### src/rtl/sr_bank_driver.sv
// sr_bank_driver
//   Write-side controller for a bank of WIDTH SR flip-flops. A target word is
//   accepted over a valid/ready handshake. The driver converts it into per-bit
//   S/R excitation against the bank's current q. It drives that excitation for
//   SETTLE cycles and then releases it for one cycle. Finally it compares the
//   bank feedback against the target and reports done (and err on failure).
//   S and R are never both high on the same bit.
//
//   Optional feature macro: SR_RETRY_EN
//     When defined, the first failed check triggers one re-apply against the
//     freshly sampled bank state. A second failure reports err.
//     When undefined, the first failed check reports err immediately.
//
// Ports
//   clk        rising-edge clock
//   rst        asynchronous active-low reset
//   tgt_valid  target word offered
//   tgt_data   requested next bank state (WIDTH)
//   tgt_ready  driver can accept a target (high only in IDLE)
//   q_in       q feedback from the bank, synchronous to clk (WIDTH)
//   s_out      registered set lines to the bank (WIDTH)
//   r_out      registered reset lines to the bank (WIDTH)
//   busy       high in any state other than IDLE
//   done       one-cycle pulse when a request completes
//   err        one-cycle pulse together with done when the bank missed the target
module sr_bank_driver #(
  parameter int WIDTH  = 8,
  parameter int SETTLE = 2   // legal range 1..15
) (
  input  logic             clk,
  input  logic             rst,
  input  logic             tgt_valid,
  input  logic [WIDTH-1:0] tgt_data,
  output logic             tgt_ready,
  input  logic [WIDTH-1:0] q_in,
  output logic [WIDTH-1:0] s_out,
  output logic [WIDTH-1:0] r_out,
  output logic             busy,
  output logic             done,
  output logic             err
);

  localparam int CNT_W = 4;

  typedef enum logic [1:0] {
    IDLE    = 2'd0,
    APPLY   = 2'd1,
    RELEASE = 2'd2,
    CHECK   = 2'd3
  } state_t;

  state_t           state_reg, state_next;
  logic [WIDTH-1:0] s_reg, s_next;
  logic [WIDTH-1:0] r_reg, r_next;
  logic [WIDTH-1:0] tgt_q_reg, tgt_q_next;
  logic [CNT_W-1:0] cnt_reg, cnt_next;
  logic             done_reg, done_next;
  logic             err_reg, err_next;
`ifdef SR_RETRY_EN
  logic             retry_reg, retry_next;
`endif

  // Excitation is always computed against the live q_in (the current bank
  // state sampled at this edge). The target is the incoming word in IDLE and
  // the latched target otherwise, which covers the retry re-apply.
  logic [WIDTH-1:0] nxt_sel;
  logic [WIDTH-1:0] exc_s;
  logic [WIDTH-1:0] exc_r;

  assign nxt_sel = (state_reg == IDLE) ? tgt_data : tgt_q_reg;

  // S only where 0->1 and R only where 1->0, so S&R is zero by construction.
  genvar gi;
  generate
    for (gi = 0; gi < WIDTH; gi++) begin : g_exc
      assign exc_s[gi] = ~q_in[gi] &  nxt_sel[gi];
      assign exc_r[gi] =  q_in[gi] & ~nxt_sel[gi];
    end
  endgenerate

  always_comb begin
    state_next = state_reg;
    s_next     = s_reg;
    r_next     = r_reg;
    tgt_q_next = tgt_q_reg;
    cnt_next   = cnt_reg;
    done_next  = 1'b0;
    err_next   = 1'b0;
`ifdef SR_RETRY_EN
    retry_next = retry_reg;
`endif

    case (state_reg)
      IDLE: begin
        if (tgt_valid) begin
          tgt_q_next = tgt_data;
          if (tgt_data == q_in) begin
            // Nothing to drive; go straight to verification.
            s_next     = '0;
            r_next     = '0;
            state_next = CHECK;
          end else begin
            s_next     = exc_s;
            r_next     = exc_r;
            cnt_next   = CNT_W'(SETTLE - 1);
            state_next = APPLY;
          end
        end
      end

      APPLY: begin
        // The counter starts at SETTLE-1. Leaving on zero keeps S/R active
        // for exactly SETTLE cycles.
        if (cnt_reg == '0) begin
          s_next     = '0;
          r_next     = '0;
          state_next = RELEASE;
        end else begin
          cnt_next = cnt_reg - CNT_W'(1);
        end
      end

      RELEASE: begin
        state_next = CHECK;
      end

      CHECK: begin
        if (q_in == tgt_q_reg) begin
          done_next  = 1'b1;
          state_next = IDLE;
`ifdef SR_RETRY_EN
          retry_next = 1'b0;
`endif
        end else begin
`ifdef SR_RETRY_EN
          if (!retry_reg) begin
            retry_next = 1'b1;
            s_next     = exc_s;
            r_next     = exc_r;
            cnt_next   = CNT_W'(SETTLE - 1);
            state_next = APPLY;
          end else begin
            done_next  = 1'b1;
            err_next   = 1'b1;
            retry_next = 1'b0;
            state_next = IDLE;
          end
`else
          done_next  = 1'b1;
          err_next   = 1'b1;
          state_next = IDLE;
`endif
        end
      end

      default: begin
        s_next     = '0;
        r_next     = '0;
        state_next = IDLE;
      end
    endcase
  end

  always_ff @(posedge clk or negedge rst) begin
    if (!rst) begin
      state_reg <= IDLE;
      s_reg     <= '0;
      r_reg     <= '0;
      tgt_q_reg <= '0;
      cnt_reg   <= '0;
      done_reg  <= 1'b0;
      err_reg   <= 1'b0;
`ifdef SR_RETRY_EN
      retry_reg <= 1'b0;
`endif
    end else begin
      state_reg <= state_next;
      s_reg     <= s_next;
      r_reg     <= r_next;
      tgt_q_reg <= tgt_q_next;
      cnt_reg   <= cnt_next;
      done_reg  <= done_next;
      err_reg   <= err_next;
`ifdef SR_RETRY_EN
      retry_reg <= retry_next;
`endif
    end
  end

  assign s_out     = s_reg;
  assign r_out     = r_reg;
  assign tgt_ready = (state_reg == IDLE);
  assign busy      = (state_reg != IDLE);
  assign done      = done_reg;
  assign err       = err_reg;

endmodule

### config.mk
export PLATFORM = ihp-sg13g2
export DESIGN_NAME = sr_bank_driver
export DESIGN_NICKNAME = d
export VERILOG_FILES = /design/src/rtl/sr_bank_driver.sv
export SDC_FILE = /design/constraint.sdc
export NUM_CORES = 1
export LEC_CHECK = 0
export ABC_AREA = 1
export BUFFER_PORTS_ARGS = -buffer_cell sg13g2_buf_4
export CORE_ASPECT_RATIO = 1.2
export CORE_UTILIZATION = 59
export CTS_CLUSTER_DIAMETER = 80
export DETAILED_ROUTE_END_ITERATION = 7
export GPL_TIMING_DRIVEN = 1
export PLACE_DENSITY = 0.95
export SLEW_MARGIN = 10
export SYNTH_ARGS = -nofsm -noshare
export SYNTH_HDL_FRONTEND = slang
export SYNTH_SLANG_ARGS = --single-unit
### constraint.sdc
create_clock -name clk -period 1.73 [get_ports clk]
set_input_delay 0.173 -clock clk [delete_from_list [all_inputs] [get_ports clk]]
set_output_delay 0.173 -clock clk [all_outputs]
set_load 0.01 [all_outputs]
### ihp-sg13g2_excerpts/config.mk
# Some lines of ihp-sg13g2/config.mk
# A value set with ?= is a default, which the design's own settings replace.
export DONT_USE_CELLS += \
sg13g2_lgcp_1 \
sg13g2_sighold \
sg13g2_slgcp_1 \
sg13g2_dfrbp_2
export CORE_MARGIN ?= 17.5
export PLACE_DENSITY ?= 0.65
export MIN_ROUTING_LAYER    ?= Metal2
export MAX_ROUTING_LAYER    ?= Metal5
### ihp-sg13g2_excerpts/tech.lef
# Some lines of ihp-sg13g2/lef/sg13g2_tech.lef
LAYER Metal2
  TYPE ROUTING ;
  DIRECTION VERTICAL ;
  PITCH 0.48 ;
  WIDTH 0.20 ;
END Metal2
LAYER Metal3
  TYPE ROUTING ;
  DIRECTION HORIZONTAL ;
  PITCH 0.42 ;
  WIDTH 0.20 ;
END Metal3
LAYER Metal4
  TYPE ROUTING ;
  DIRECTION VERTICAL ;
  PITCH 0.48 ;
  WIDTH 0.20 ;
END Metal4
LAYER Metal5
  TYPE ROUTING ;
  DIRECTION HORIZONTAL ;
  PITCH 0.42 ;
  WIDTH 0.20 ;
END Metal5
# Some lines of ihp-sg13g2/lef/sg13g2_stdcell.lef
SITE CoreSite
  CLASS CORE ;
  SIZE 0.48 BY 3.78 ;
END CoreSite
### ihp-sg13g2_excerpts/setRC.tcl
# Some lines of ihp-sg13g2/setRC.tcl
# kohm/um and pF/um, for estimates until the routed wires are extracted.
set_layer_rc -layer Metal2 -resistance 2.53519E-03 -capacitance 1.69121E-04
set_layer_rc -layer Metal3 -resistance 1.54329E-03 -capacitance 1.82832E-04
set_layer_rc -layer Metal4 -resistance 6.31424E-04 -capacitance 1.66454E-04
set_layer_rc -layer Metal5 -resistance 6.84051E-04 -capacitance 8.57431E-05
set_wire_rc -signal -resistance 2.07259E-03 -capacitance 1.73072E-04
set_wire_rc -clock -resistance 2.48603E-03 -capacitance 1.44812E-04
### ihp-sg13g2_excerpts/cells.lib
/* An excerpt, not the whole library; the values are those that the flow read. Cells: for some kinds
   of gate, the type with the most instances after synthesis of run 1. It also covers part of the
   worst setup path after synthesis of run 1. Delay tables are given for some arcs of that path.
   Further tables are examples, with their first few index points only. Other cells, attributes and
   tables are omitted. */
/* ihp-sg13g2/lib/sg13g2_stdcell_typ_1p20V_25C.lib */
library (sg13g2_stdcell_typ_1p20V_25C) {
  delay_model : table_lookup;
  capacitive_load_unit (1,pf);
  leakage_power_unit : "1pW";
  time_unit : "1ns";
  voltage_unit : "1V";
  nom_temperature : 25;
  nom_voltage : 1.2;
  operating_conditions (sg13g2_stdcell_typ_1p20V_25C) {
    process : 1;
    temperature : 25;
    voltage : 1.2;
  }
  power_lut_template (POWER_7x7ds1) {
    variable_1 : input_transition_time;
    variable_2 : total_output_net_capacitance;
  }
  lu_table_template (TIMING_DELAY_7x7ds1) {
    variable_1 : input_net_transition;
    variable_2 : total_output_net_capacitance;
  }
  power_lut_template (passive_POWER_7x1ds1) {
    variable_1 : input_transition_time;
  }
  cell (sg13g2_dfrbpq_1) {
    area : 48.9888;
    cell_leakage_power : 510.516;
    pin (Q) {
      direction : "output";
      function : "IQ";
      max_capacitance : 0.3;
    }
    pin (CLK) {
      direction : "input";
      capacitance : 0.00276968;
      rise_capacitance : 0.00296935;
      fall_capacitance : 0.00253673;
      internal_power () {
        rise_power (passive_POWER_7x1ds1) {
          index_1 ("0.0186, 0.0966, 0.174");
          values ( \
            "0.0110468, 0.0106605, 0.0106869" \
          );
        }
      }
    }
    pin (D) {
      direction : "input";
      capacitance : 0.00141962;
      rise_capacitance : 0.00140953;
      fall_capacitance : 0.00142972;
    }
    pin (RESET_B) {
      direction : "input";
      capacitance : 0.00508666;
      rise_capacitance : 0.00509659;
      fall_capacitance : 0.00507838;
    }
    ff (IQ,IQN) {
      clear : "RESET_B'";
      clocked_on : "CLK";
      next_state : "D";
    }
  }
  cell (sg13g2_inv_1) {
    area : 5.4432;
    cell_leakage_power : 63.0032;
    pin (Y) {
      direction : "output";
      function : "!(A)";
      max_capacitance : 0.3;
    }
    pin (A) {
      direction : "input";
      capacitance : 0.00286745;
      rise_capacitance : 0.0029192;
      fall_capacitance : 0.00281571;
    }
  }
  cell (sg13g2_inv_4) {
    area : 10.8864;
    pin (Y) {
      direction : "output";
      function : "!(A)";
      max_capacitance : 1.2;
      timing () {
        related_pin : "A";
        timing_sense : negative_unate;
        timing_type : combinational;
        cell_fall (TIMING_DELAY_7x7ds1) {
          index_1 ("0.0186, 0.0966, 0.174, 0.3294, 0.6408, 1.263, 2.5074");
          index_2 ("0.001, 0.0936, 0.156, 0.2592, 0.432, 0.72, 1.2");
          values ( \
            "0.0162646, 0.0721143, 0.106943, 0.164463, 0.260761, 0.421334, 0.688736", \
            "0.0319803, 0.117677, 0.155566, 0.214491, 0.310953, 0.471342, 0.73874", \
            "0.0399339, 0.151627, 0.196367, 0.260684, 0.359729, 0.520436, 0.787565", \
            "0.0498548, 0.202455, 0.260076, 0.338028, 0.4494, 0.616963, 0.884761", \
            "0.0632911, 0.277363, 0.355427, 0.458509, 0.59727, 0.791468, 1.07765", \
            "0.0809626, 0.381209, 0.492814, 0.63427, 0.822692, 1.06998, 1.41155", \
            "0.10351, 0.516585, 0.67809, 0.883321, 1.14304, 1.48649, 1.93155" \
          );
        }
      }
    }
    pin (A) {
      direction : "input";
      capacitance : 0.0112211;
      rise_capacitance : 0.0114223;
      fall_capacitance : 0.0110198;
    }
  }
  cell (sg13g2_nand2_1) {
    area : 7.2576;
    cell_leakage_power : 81.2456;
    pin (Y) {
      direction : "output";
      function : "!(A*B)";
      max_capacitance : 0.3;
      timing () {
        related_pin : "B";
        timing_sense : negative_unate;
        timing_type : combinational;
        cell_fall (TIMING_DELAY_7x7ds1) {
          index_1 ("0.0186, 0.0966, 0.174, 0.3294, 0.6408, 1.263, 2.5074");
          index_2 ("0.001, 0.0234, 0.039, 0.0648, 0.108, 0.18, 0.3");
          values ( \
            "0.0350609, 0.128175, 0.191859, 0.297118, 0.473446, 0.766725, 1.25585", \
            "0.0596944, 0.16506, 0.229528, 0.335047, 0.5114, 0.805367, 1.2942", \
            "0.0739712, 0.196359, 0.264002, 0.370969, 0.547623, 0.84148, 1.33094", \
            "0.0923331, 0.247586, 0.323694, 0.43819, 0.618674, 0.913244, 1.40263", \
            "0.116725, 0.327295, 0.421046, 0.55329, 0.750662, 1.05624, 1.54838", \
            "0.151386, 0.445147, 0.56843, 0.735453, 0.970356, 1.31214, 1.83084", \
            "0.202186, 0.606791, 0.781096, 1.00635, 1.30755, 1.72415, 2.31785" \
          );
        }
      }
      internal_power () {
        related_pin : "B";
        rise_power (POWER_7x7ds1) {
          index_1 ("0.0186, 0.0966");
          index_2 ("0.001, 0.0234, 0.039");
          values ( \
            "0.00191815, 0.00206323, 0.00203896", \
            "0.00176814, 0.00192937, 0.00193448" \
          );
        }
      }
    }
    pin (A) {
      direction : "input";
      capacitance : 0.00288593;
      rise_capacitance : 0.00292764;
      fall_capacitance : 0.00284422;
    }
    pin (B) {
      direction : "input";
      capacitance : 0.00297812;
      rise_capacitance : 0.00309603;
      fall_capacitance : 0.0028602;
    }
  }
  cell (sg13g2_o21ai_1) {
    area : 9.072;
    pin (Y) {
      direction : "output";
      function : "!((A1+A2)*B1)";
      max_capacitance : 0.3;
      timing () {
        related_pin : "A2";
        timing_sense : negative_unate;
        timing_type : combinational;
        cell_rise (TIMING_DELAY_7x7ds1) {
          index_1 ("0.0186, 0.0966, 0.174, 0.3294, 0.6408, 1.263, 2.5074");
          index_2 ("0.001, 0.0234, 0.039, 0.0648, 0.108, 0.18, 0.3");
          values ( \
            "0.0584838, 0.216364, 0.323736, 0.501108, 0.797254, 1.29094, 2.11355", \
            "0.0878974, 0.251992, 0.359716, 0.537206, 0.834034, 1.32767, 2.1505", \
            "0.108542, 0.286795, 0.394957, 0.572486, 0.869307, 1.3633, 2.186", \
            "0.138326, 0.351492, 0.466028, 0.646014, 0.942668, 1.43697, 2.25916", \
            "0.182284, 0.454787, 0.590403, 0.787454, 1.09313, 1.58775, 2.4096", \
            "0.246029, 0.602823, 0.773941, 1.01491, 1.36082, 1.8818, 2.7062", \
            "0.341258, 0.812032, 1.03885, 1.34698, 1.78162, 2.39048, 3.28783" \
          );
        }
      }
    }
    pin (A1) {
      direction : "input";
      capacitance : 0.00337155;
      rise_capacitance : 0.00346418;
      fall_capacitance : 0.00327892;
    }
    pin (A2) {
      direction : "input";
      capacitance : 0.0033406;
      rise_capacitance : 0.00352754;
      fall_capacitance : 0.00315366;
    }
    pin (B1) {
      direction : "input";
      capacitance : 0.00320963;
      rise_capacitance : 0.00329962;
      fall_capacitance : 0.00311964;
    }
  }
}
# ---- Yosys cells after proc, flatten, opt, wreduce, memory -nomap -nowiden
# Index checks and enable logic that the tools add are counted.
dict set report op_classes {
  order_cmp 0
  n_reduce_logical 8
  muxes 19
  addsub 1
  multipliers 0
  shift 0
  div_mod_pow 0
  n_bitwise 32
  eq_ne 9
}
# operator count
set ops {}
lappend ops {{$mux W8} 6}
lappend ops {{$pmux W8 S2} 2}
lappend ops {{$and A1 B1 Y1} 16}
lappend ops {{$eq A8 B8 Y1} 2}
lappend ops {{$not A1 Y1} 16}
lappend ops {{$mux W4} 3}
lappend ops {{$ne A2 B2 Y1 const B} 4}
lappend ops {{$pmux W2 S4} 1}
lappend ops {{$pmux W4 S2} 1}
lappend ops {{$mux W2} 3}
lappend ops {{$eq A2 B2 Y1 const B} 2}
lappend ops {{$logic_not A4 Y1} 1}
lappend ops {{$reduce_and A2 Y1} 2}
lappend ops {{$reduce_and A4 Y1} 1}
lappend ops {{$reduce_bool A2 Y1} 2}
lappend ops {{$sub A4 B1 Y4 const B} 1}
lappend ops {{$mux W1} 3}
lappend ops {{$reduce_and A3 Y1} 1}
lappend ops {{$eq A2 B1 Y1 const B} 1}
lappend ops {{$logic_not A2 Y1} 1}
dict set report totals {
  latchBits 0
  mem_bits_ro 0
  register_bits 32
  n_memories 0
  out_inout_bits 20
  elab_cells 76
  input_bits 19
  ramBits 0
}

# ---- Depth between registers and ports, before layout
# Gate-level depths: netlist of run 1.
dict set report depth {
  ltp_word 7
  depth_mapped 10
  mapped_depth_nobuf 9
}

# ---- Worst setup path before layout of run 1
# OpenSTA, ideal clock, no wires.
dict set report synth_path {
  path_kind {register -> register}
  start {register cnt_reg[0]}
  end {register r_reg[5] (netlist: r_out[5])}
  arrival_time_ps 976
  path_buffers 1
  setup_slack_ps 633
  path_stages_with_launch 10
  t_required_ps 1609
  setup_time_ps 121
  period_less_slack_ps 1097
  cell_sequence {dfrbpq_1 -> nor2_2 -> nand2_2 -> o21ai_1 -> nand2_2 -> nor2_2 -> inv_4 -> buf_8 -> nand2_2 -> nand2_1}
}
dict set report synth_via {
  elab_chain_cells 3
}
# element line
set synth_lines {}
lappend synth_lines {{from (decl)} 56} ;# logic [CNT_W-1:0] cnt_reg, cnt_next;
lappend synth_lines {{from (signal assigned)} 181} ;# cnt_reg <= cnt_next;
lappend synth_lines {{$logic_not A4 Y1} 114} ;# if (cnt_reg == '0) begin
lappend synth_lines {{$ne A2 B2 Y1 (no line)} n/a}
lappend synth_lines {{$reduce_and A3 Y1 (no line)} n/a}
lappend synth_lines {{to (signal assigned)} 179} ;# r_reg <= r_next;
lappend synth_lines {{to (decl)} 54} ;# logic [WIDTH-1:0] r_reg, r_next;
# No other way between the ends.
# A chain may end at the register's enable or synchronous reset.

# ---- Worst setup path in the final report of run 1
dict set report layout_path {
  start {register state_reg[1]}
  end {register r_reg[1] (netlist: r_out[1])}
}
dict set report layout_via {
  elab_chain_cells 7
  elab_cells_between_ends 12
  cone_classes {eq/ne (3); mux (4); bitwise (2); reduce/logical (3)}
}
# element line
set layout_lines {}
lappend layout_lines {{from (decl)} 52} ;# state_t state_reg, state_next;
lappend layout_lines {{from (signal assigned)} 177} ;# state_reg <= state_next;
lappend layout_lines {{$logic_not A2 Y1} {70, 93}}
lappend layout_lines {{$mux W8} 70} ;# assign nxt_sel = (state_reg == IDLE) ? tgt_data : tgt_q_reg;
lappend layout_lines {{$not A1 Y1} 77} ;# assign exc_r[gi] = q_in[gi] & ~nxt_sel[gi];
lappend layout_lines {{$and A1 B1 Y1} 77}
lappend layout_lines {{$mux W8} 97} ;# if (tgt_data == q_in) begin
lappend layout_lines {{$mux W8} 95} ;# if (tgt_valid) begin
lappend layout_lines {{$pmux W8 S2} 93} ;# case (state_reg)
# Several ways; a longest one is shown, not always the timed one. The select of a mux whose other input is x is not followed.

# ---- Cells and area after synthesis of run 1, for the excerpt's cell types
# cell count total_area_um2
set synth_cell_usage {}
lappend synth_cell_usage {nand2_1 53 384.7}
lappend synth_cell_usage {dfrbpq_1 32 1567.6}
lappend synth_cell_usage {inv_1 18 98.0}
lappend synth_cell_usage {o21ai_1 13 117.9}
lappend synth_cell_usage {inv_4 1 10.9}
lappend synth_cell_usage {{types not in the excerpt (14)} 101 1055.9}
lappend synth_cell_usage {{all cells} 218 3235.0}

# ---- Slew, load and delay along the worst setup path after synthesis of run 1
# OpenSTA, ideal clock, no wires.
dict set report synth_path_start {
  path_kind {register -> register}
  launch_clock_arrival_ns 0.0000
}
# cell pins edge_in_out in_slew_ns fanout load_cap_pF cell_delay_ns
set synth_path_arcs {}
lappend synth_path_arcs {dfrbpq_1 CLK->Q rise->fall 0.0000 5 0.0205 0.1931}
lappend synth_path_arcs {nor2_2 A->Y fall->rise 0.0705 1 0.0057 0.0699}
lappend synth_path_arcs {nand2_2 A->Y rise->fall 0.0487 3 0.0112 0.0600}
lappend synth_path_arcs {o21ai_1 A2->Y fall->rise 0.0502 4 0.0148 0.1694}
lappend synth_path_arcs {nand2_2 A->Y rise->fall 0.1817 2 0.0086 0.0857}
lappend synth_path_arcs {nor2_2 B->Y fall->rise 0.0644 8 0.0382 0.1632}
lappend synth_path_arcs {inv_4 A->Y rise->fall 0.1749 7 0.0255 0.0696}
lappend synth_path_arcs {buf_8 A->X fall->fall 0.0506 10 0.0550 0.0974}
lappend synth_path_arcs {nand2_2 A->Y fall->rise 0.0368 1 0.0031 0.0281}
lappend synth_path_arcs {nand2_1 B->Y rise->fall 0.0272 1 0.0014 0.0396}
dict set report synth_path_end {
  arrival_time_ns 0.9760
  t_required_ns 1.6092
  setup_slack_ns 0.6332
}

==> out/results.ini, run 1 <==
[setup_path]
cp.depth = 10
cp.buffers_inverters = 4
worstPathCellList = inv_1 -> nand2_1 -> inv_2 -> o21ai_1 -> nand2_2 -> nor2_2 -> inv_4 -> buf_1 -> nand2_1 -> nand2_1
cp_slowest_cell = dfrbpq_1
crit_type = reg2reg
cp-endpoint = r_out[1]
cp-end-kind = flop
r2r_slack_ns = 0.43
cp_common_cell = nand2_1
r2r-start = state_reg[1]
r2r_end = r_out[1]
startpoint_type = flop
max_stage_delay_ns = 0.22
crit_path_max_fanout = 8
cp_top_family = simple AND/OR/NAND/NOR gates
required_ns = 1.83
worstRegToRegCells = 10
critPathLaunch = state_reg[1]
cp.arrival_ns = 1.40

[final_layout]
finalCoreUtilization_pct = 74.18
stdcell_area_um2 = 3957
antennaDiodeCount = 0
drive_gt1_share_pct = 22.91
layout.nets = 296
synthToLayoutAreaGrowth_pct = 22.32
fillers = 244

[placement]
portBuffers = 38
place.gp.congestion = 0.4572
dpl_cell_area_um2 = 3827
place_ws_ns = 0.4561
dp_hpwl_um = 5026

[power_and_ir_drop]
p_seq_share_pct = 50.8
p_leak_uw = 0.1130
comb_power_share_pct = 37.1
vdd_drop_max_mv = 6.256
clkPwrFrac_pct = 12.0
p_per_area_nw_per_um2 = 752.9
swShare_pct = 31.53
p_sw_uw = 939.4
intPower_uw = 2040

[floorplanning]
dieArea_um2 = 11910
taps = 0
die_w_um = 102.6
die_height_um = 116.1
core_um2 = 5334
io_pins = 39
start_util_pct = 60.65
num_rows = 21

[yosys]
synth-seq-cells = 32
synth.top_cell.area_share_pct = 48.46
synth.area.top_cells = dfrbpq_1, nand2_1, nand3_1, nand2_2, xnor2_1
synthFlopType = dfrbpq_1
yosysTopAreaCell = dfrbpq_1
syn_area_per_cell_um2 = 14.84
synthCells = 218
synth_cell_types = 19
yosys_warnings = 1
syn-num-nets = 237
syn-cell-area_um2 = 3235
ys_seq_area_share_pct = 48.46

[detailed_routing]
wl_metal2_um = 3550
wl_metal3_um = 2351
drt-initial-drc-count = 86
first_pass_iters = 4
ant_nets = 0
drc = 0
vias = 1630
drt_wl_total_um = 6322
wl_per_cell_um = 22.99
vias_per_cell = 5.927
metal4_length_um = 421

[sta]
drv_fanout = 0
max_slew_margin_pct = 91.12
fmax_mhz = 769.4
finClkSkew_ns = 0.006668
rsz0062_at_grt = false
period_minus_slack_ns = 1.300
fin_hold_ws_ns = 0.1469
slew_viol_final = 0
setup_viol = 0
finalWorstSetupSlack_ns = 0.4303
hold_viol = 0
fin_crit_sh_pct = 75.13
worst_pin_slew_ns = 0.2227
setup_tns_ns = 0

[clock_tree]
cts_tree = built
clkTransAtPathRegs_ns = 0.04
cts_root_buf = buf_4
cts_max_path_buffers = 2
cts-buffers-inserted = 9
insertion_delay_ns = 0.22
cts_sinks = 32
post_cts.repair.setup_buffers = 0
cts_resized = 0
holdBufCountCts = 0
cts_max_level = 3

[run]
maxCapViolCount = 0

[grt]
grt_max_degree = 9
grt_pass1_wl_um = 10050
gr-total-overflow = 0
antenna_found_initial = 0
grt_pass1_vias = 1638
grt_usage_pct = 7.761

[outcome]
status = finished, final reports clean

[hold_path]
worstHoldPathType = in2reg

## Yosys cell counts (2+ instances only)
| cell type | n |
|---|---|
| buf_1 | 5 |
| nor2_1 | 11 |
| o21ai_1 | 13 |
| inv_1 | 18 |
| nand3_1 | 22 |
| nand2_2 | 12 |
| dfrbpq_1 | 32 |
| xnor2_1 | 9 |
| and3_1 | 8 |
| buf_8 | 2 |
| xor2_1 | 6 |
| nor3_1 | 10 |
| a22oi_1 | 3 |
| a21oi_1 | 9 |
| nor2_2 | 2 |
| nand2_1 | 53 |
## layout make-up
cell class / count / area, um^2 / area share [%]
flip-flops and latches: 32 / 1568 / 39.61
repair buffers: 55 / 675.0 / 17.06
multi-input cells: 159 / 1468 / 37.09
inverters: 20 / 116.1 / 2.934
clock buffers: 9 / 130.6 / 3.301
## worst min-delay path by stage
stage	endpoint	start	cells past startpoint
after floorplan	cnt_reg[0]	rst	0
after global placement	s_out[6]	s_out[6]	2
after detailed placement	r_out[3]	r_out[3]	2
after CTS	tgt_q_reg[4]	tgt_data[4]	3
after global routing	tgt_q_reg[4]	tgt_data[4]	3
final	tgt_q_reg[4]	tgt_data[4]	3
## worst register-to-register path: stages, from the launching register on
cell and delay, ns:
dfrbpq_1 0.22, inv_1 0.05, nand2_1 0.10, inv_2 0.09, o21ai_1 0.12, nand2_2 0.10
nor2_2 0.14, inv_4 0.07, buf_1 0.16, nand2_1 0.06, nand2_1 0.07
## power by group through the flow
stage               Sequential (uW)  Clock (uW)  Combinational (uW)
CTS                            1520         364                1110
global placement               1510           0                1050
detailed placement             1520           0                1090
global route                   1540         392                1230
floorplan                      1510           0                 731
finish                         1510         358                1110
## logic make-up (layout without fill, tap and decap cells)
family | Yosys count | in the layout | synth area share [%]
simple gates | 119 | 119 | 31.46
flops | 32 | 32 | 48.46
buf+inv | 27 | 84 | 6.170
compound gates | 25 | 25 | 7.176
xor+xnor | 15 | 15 | 6.730
## per-stage QoR
stage	std cells	total power, uW
4_1_cts	275	2992
3_3_place_gp	266	2558
5_1_grt	275	3161
2_1_floorplan	218	2244
3_5_place_dp	266	2617
6_report	275	2979
## cells in the final DEF, fill, tap and decap left out, drive strengths merged
cell	count
buf	64
inv	20
xor2	6
o21ai	13
nand2b	1
nor2	13
a22oi	3
nand2	65
a21oi	9
nor3	10
nand3	22
dfrbpq	32
and3	8
xnor2	9
## routing by layer
layer / vias up / track usage (%) / share of wire [%]
Metal2: 720 / 20.92 / 56
Metal1: 849 / - / -
Metal3: 61 / 10.77 / 37
Metal4: 0 / 0.8547 / 6.7
Metal5: - / 0 / 0
Power figures use the tool's default switching activity.
==> inputs of run 2 (changes only) <==
--- a/config.mk
+++ b/config.mk
@@ -8,11 +8,11 @@
 export ABC_AREA = 1
 export BUFFER_PORTS_ARGS = -buffer_cell sg13g2_buf_4
 export CORE_ASPECT_RATIO = 1.2
-export CORE_UTILIZATION = 59
+export CORE_UTILIZATION = 50
 export CTS_CLUSTER_DIAMETER = 80
 export DETAILED_ROUTE_END_ITERATION = 7
 export GPL_TIMING_DRIVEN = 1
-export PLACE_DENSITY = 0.95
+export PLACE_DENSITY = 0.86
 export SLEW_MARGIN = 10
 export SYNTH_ARGS = -nofsm -noshare
 export SYNTH_HDL_FRONTEND = slang
==> constraint.sdc (replaced) <==
create_clock -name clk -period 1.19 [get_ports clk]
set_input_delay 0.119 -clock clk [delete_from_list [all_inputs] [get_ports clk]]
set_output_delay 0.119 -clock clk [all_outputs]
set_load 0.01 [all_outputs]
==> run 2 against run 1 <==
  * Core utilization fell by 7.5 points
  * Largest power group unchanged
  * Register-to-register slack worse by 0.35 ns
  * Critical endpoint is now cnt_reg[3]
  * Hold slack worse by 0.060 ns
==> out/results.ini, run 2 (synthesis gave the netlist of run 1 again) <==
[outcome]
status = finished, final reports clean

[floorplanning]
die_w_um = 108.4
dieArea_um2 = 13350
io_pins = 39
core_um2 = 6067
die_height_um = 123.1
start_util_pct = 53.32
num_rows = 22
taps = 0

[sta]
hold_viol = 0
worst_pin_slew_ns = 0.2135
slew_viol_final = 0
max_slew_margin_pct = 91.48
rsz0062_at_grt = false
fin_crit_sh_pct = 93.33
setup_tns_ns = 0
setup_viol = 0
finClkSkew_ns = 0.003726
drv_fanout = 0
fin_hold_ws_ns = 0.08734
finalWorstSetupSlack_ns = 0.07939
fmax_mhz = 900.4
period_minus_slack_ns = 1.111

[clock_tree]
cts_sinks = 32
cts_tree = built
clkTransAtPathRegs_ns = 0.04
cts_root_buf = buf_4
cts_max_level = 3
holdBufCountCts = 0
insertion_delay_ns = 0.22
cts_max_path_buffers = 2
cts-buffers-inserted = 9

[grt]
gr-total-overflow = 0
grt_max_degree = 9
grt_pass1_wl_um = 10160
grt_usage_pct = 6.880
antenna_found_initial = 0
grt_pass1_vias = 1713

[power_and_ir_drop]
p_leak_uw = 0.1503
p_per_area_nw_per_um2 = 1092
vdd_drop_max_mv = 8.180

[hold_path]
whs_path_depth = 3
worstHoldPathType = in2reg
holdPathEnd = tgt_q_reg[4]
hp-start = tgt_data[4]

[detailed_routing]
drt-initial-drc-count = 104
wl_metal2_um = 3561
drc = 0
drt_wl_total_um = 6127
wl_metal3_um = 2485
wl_per_cell_um = 21.65
vias = 1592
routed.top_layer = Metal4
metal4_length_um = 80
ant_nets = 0
vias_per_cell = 5.625
first_pass_iters = 4

[final_layout]
layout.nets = 304
final_common_cell = nand2_1
layout_common_cells = nand2_1, buf_4, dfrbpq_1
antennaDiodeCount = 0
drive_gt1_share_pct = 24.38
synthToLayoutAreaGrowth_pct = 25.13
stdcell_area_um2 = 4048

[setup_path]
cp.buffers_inverters = 1
r2r-start = cnt_reg[1]
crit_path_max_fanout = 5
max_stage_delay_ns = 0.22
startpoint_type = flop
cp.arrival_ns = 1.22
r2r_slack_ns = 0.08
cp_common_cell = nand2_1
required_ns = 1.29
cp-end-kind = flop
cp_slowest_cell = dfrbpq_1
r2r_end = cnt_reg[3]
crit_type = reg2reg
cp.depth = 8
worstPathCellList = nor2_2 -> nand2_2 -> o21ai_1 -> buf_1 -> nand2_1 -> nand2_1 -> nand2_1 -> nand2_1
worstRegToRegCells = 8
cp_top_family = simple AND/OR/NAND/NOR gates

[placement]
place_ws_ns = 0.05414
portBuffers = 38
dp_hpwl_um = 4939
place.gp.congestion = 0.4781
dpl_cell_area_um2 = 3896

[run]
maxCapViolCount = 0

## run 2: cell types whose count changed in the layout (fill, tap and decap cells not counted)
cell,previous run,this run
buf_1,17,20
buf_2,0,3
buf_4,47,48
buf_8,0,1
nor2_1,11,10
nor2_2,2,3
## run 2: worst max-delay path by stage
stage | start | end | slack [ns]
global placement | state_reg[0] | s_out[4] | 0.08
CTS | state_reg[0] | s_out[4] | 0.04
global route | cnt_reg[1] | cnt_reg[1] | 0.005
finish | cnt_reg[1] | cnt_reg[3] | 0.08
floorplan | cnt_reg[0] | r_out[5] | 0.09
detailed placement | state_reg[0] | s_out[4] | 0.05
## run 2: layout make-up
type                            count  area, um^2
Clock buffer                        9       130.6
Fill cell                         315        2019
Inverter                           20       116.1
Multi-Input combinational cell    159        1471
Sequential cell                    32        1568
Timing Repair Buffer               63       762.0
## run 2: worst register-to-register path: stages, from the launching register on
cell and delay, ns:
dfrbpq_1 0.22, nor2_2 0.07, nand2_2 0.07, o21ai_1 0.13, buf_1 0.13, nand2_1 0.15, nand2_1 0.13, nand2_1 0.07
nand2_1 0.04
## run 2: layer usage
layer	vias to the layer above	global-route usage, %
Metal1	865	-
Metal3	21	9.836
Metal4	0	0
Metal2	706	18.91
Metal5	-	0
## run 2: what timing repair did
| item | in CTS | in global routing |
|---|---|---|
| resized for setup | 0 | 4 |
| endpoints found under the setup margin | 0 | 16 |
| setup buffers | 0 | 0 |
## run 2: power breakdown
group,internal [uW],switching [uW],total [uW]
combinational,768,956,1720
clock,276,240,515
sequential,2010,168,2180
total,3060,1360,4420
## run 2: per-stage QoR
step           instances  util (%)  total power, uW
2_1_floorplan        218         -             3262
3_5_place_dp         274     64.20             3866
3_3_place_gp         274     64.20             3803
4_1_cts              283     66.36             4387
5_1_grt              283     66.72             4718
6_report             283     66.72             4422
==> inputs of run 3 (changes only) <==
==> constraint.sdc (replaced) <==
create_clock -name clk -period 1.19 [get_ports clk]
set_input_delay 0.238 -clock clk [delete_from_list [all_inputs] [get_ports clk]]
set_output_delay 0.238 -clock clk [all_outputs]
set_load 0.01 [all_outputs]
==> run 3 against run 2 <==
  * Non-clock buffer count is 2 higher
  * Design area rose by 1.1%
  * First-iteration DRC count rose by 30%
  * Clock power up 1%
  * Core utilization increased by 0.72 points
  * Flip-flop and latch count unchanged
  * Combinational power grew 8%
  * Critical path type unchanged
  * Largest cell class unchanged
==> out/results.ini, run 3 (synthesis gave the netlist of run 1 again) <==
[clock_tree]
cts_root_buf = buf_4
clkTransAtPathRegs_ns = 0.04
cts_max_path_buffers = 2
holdBufCountCts = 0
cts_sinks = 32
insertion_delay_ns = 0.22
cts_tree = built
cts_max_level = 3
cts-buffers-inserted = 9

[setup_path]
crit_type = reg2reg
cp-end-kind = flop
cp.arrival_ns = 1.22
worstPathCellList = nor2_2 -> nand2_2 -> o21ai_1 -> nand2_2 -> nor2_2 -> buf_8 -> nand3_1 -> nand2_1
cp_top_family = simple AND/OR/NAND/NOR gates
max_stage_delay_ns = 0.20
cp.depth = 8
required_ns = 1.29
worstRegToRegCells = 8
startpoint_type = flop
cp_slowest_cell = dfrbpq_2
crit_path_max_fanout = 6
cp.buffers_inverters = 1

[sta]
rsz0062_at_grt = true
setup_viol = 0
hold_viol = 0
max_slew_margin_pct = 91.17
setup_tns_ns = 0
fin_crit_sh_pct = 93.80
period_minus_slack_ns = 1.116
fmax_mhz = 895.9
slew_viol_final = 0
drv_fanout = 0
finClkSkew_ns = 0.006595
worst_pin_slew_ns = 0.2213

[grt]
grt_pass1_wl_um = 10190
grt_max_degree = 9
grt_usage_pct = 6.873
gr-total-overflow = 0
grt_pass1_vias = 1713
antenna_found_initial = 0

[final_layout]
layout.nets = 306
finalCoreUtilization_pct = 67.43
drive_gt1_share_pct = 25.26
antennaDiodeCount = 0
layout_common_cells = nand2_1, buf_4, dfrbpq_1
final_common_cell = nand2_1
synthToLayoutAreaGrowth_pct = 26.47

[detailed_routing]
drt_wl_total_um = 6349
first_pass_iters = 4
wl_per_cell_um = 22.28
ant_nets = 0
vias = 1674
drt-initial-drc-count = 135
drc = 0
vias_per_cell = 5.874

[placement]
portBuffers = 38
dp_hpwl_um = 4894
place.gp.congestion = 0.4787

[floorplanning]
die_height_um = 123.1
io_pins = 39
taps = 0
core_um2 = 6067
die_w_um = 108.4
dieArea_um2 = 13350
num_rows = 22
start_util_pct = 53.32

[power_and_ir_drop]
p_leak_uw = 0.1468
vdd_drop_max_mv = 9.896
p_per_area_nw_per_um2 = 1116

[outcome]
status = finished, final reports clean

[hold_path]
whs_path_depth = 3
worstHoldPathType = in2reg

[run]
maxCapViolCount = 0

==> run 3: worst paths after layout <==
kind	from	to	slack (ns)
worst max-delay path	cnt_reg[1]	r_out[2]	0.07
worst min-delay path	tgt_data[4]	tgt_q_reg[4]	0.20
worst max register to register	cnt_reg[1]	r_out[2]	0.07
worst min register to register	r_out[4]	r_out[4]	0.29
max in group asynchronous	rst	r_out[7]	0.68
min in group asynchronous	rst	tgt_q_reg[3]	0.22
==> run 3: timing repair <==
action                     4_1_cts  5_1_grt
setup endpoints to repair        0       21
setup buffers                    0        5
resized for setup                0       10
==> run 3: area by class of cell <==
| type | instances | area, um^2 |
|---|---|---|
| Clock buffer | 9 | 130.6 |
| Timing Repair Buffer | 65 | 803.8 |
| Inverter | 20 | 116.1 |
| Multi-Input combinational cell | 159 | 1471 |
| Fill cell | 323 | 1976 |
| Sequential cell | 32 | 1569 |
==> run 3: worst register-to-register path, stage by stage, from the launching register on <==
cell and delay (ns):
dfrbpq_2 0.20, nor2_2 0.06, nand2_2 0.07, o21ai_1 0.15, nand2_2 0.08, nor2_2 0.17, buf_8 0.13, nand3_1 0.09
nand2_1 0.05
==> run 3: stage by stage <==
stage	cells	setup WS [ns]	hold slack, ns	total power, uW	cell area [um^2]
finish	285	0.07378	0.2049	4564	4091
global route	285	-0.01615	0.1920	4865	4091
CTS	280	0.002643	0.1963	4397	4012
detailed placement	271	0.02070	0.2860	3861	3881
global placement	271	0.04955	0.2823	3811	3881
floorplan	218	0.09321	0.2772	3262	3235
==> run 3: where the power goes <==
group,switching (uW),internal [uW]
registers,172,2020
clock network,244,276
logic,992,865
total,1410,3160
==> run 3: metal layers <==
metal | global-route usage, % | routed length, um | vias to the layer above
Metal1 | - | - | 868
Metal2 | 18.48 | 3551 | 766
Metal3 | 10.13 | 2576 | 40
Metal4 | 0 | 221 | 0
Metal5 | 0 | 0 | -
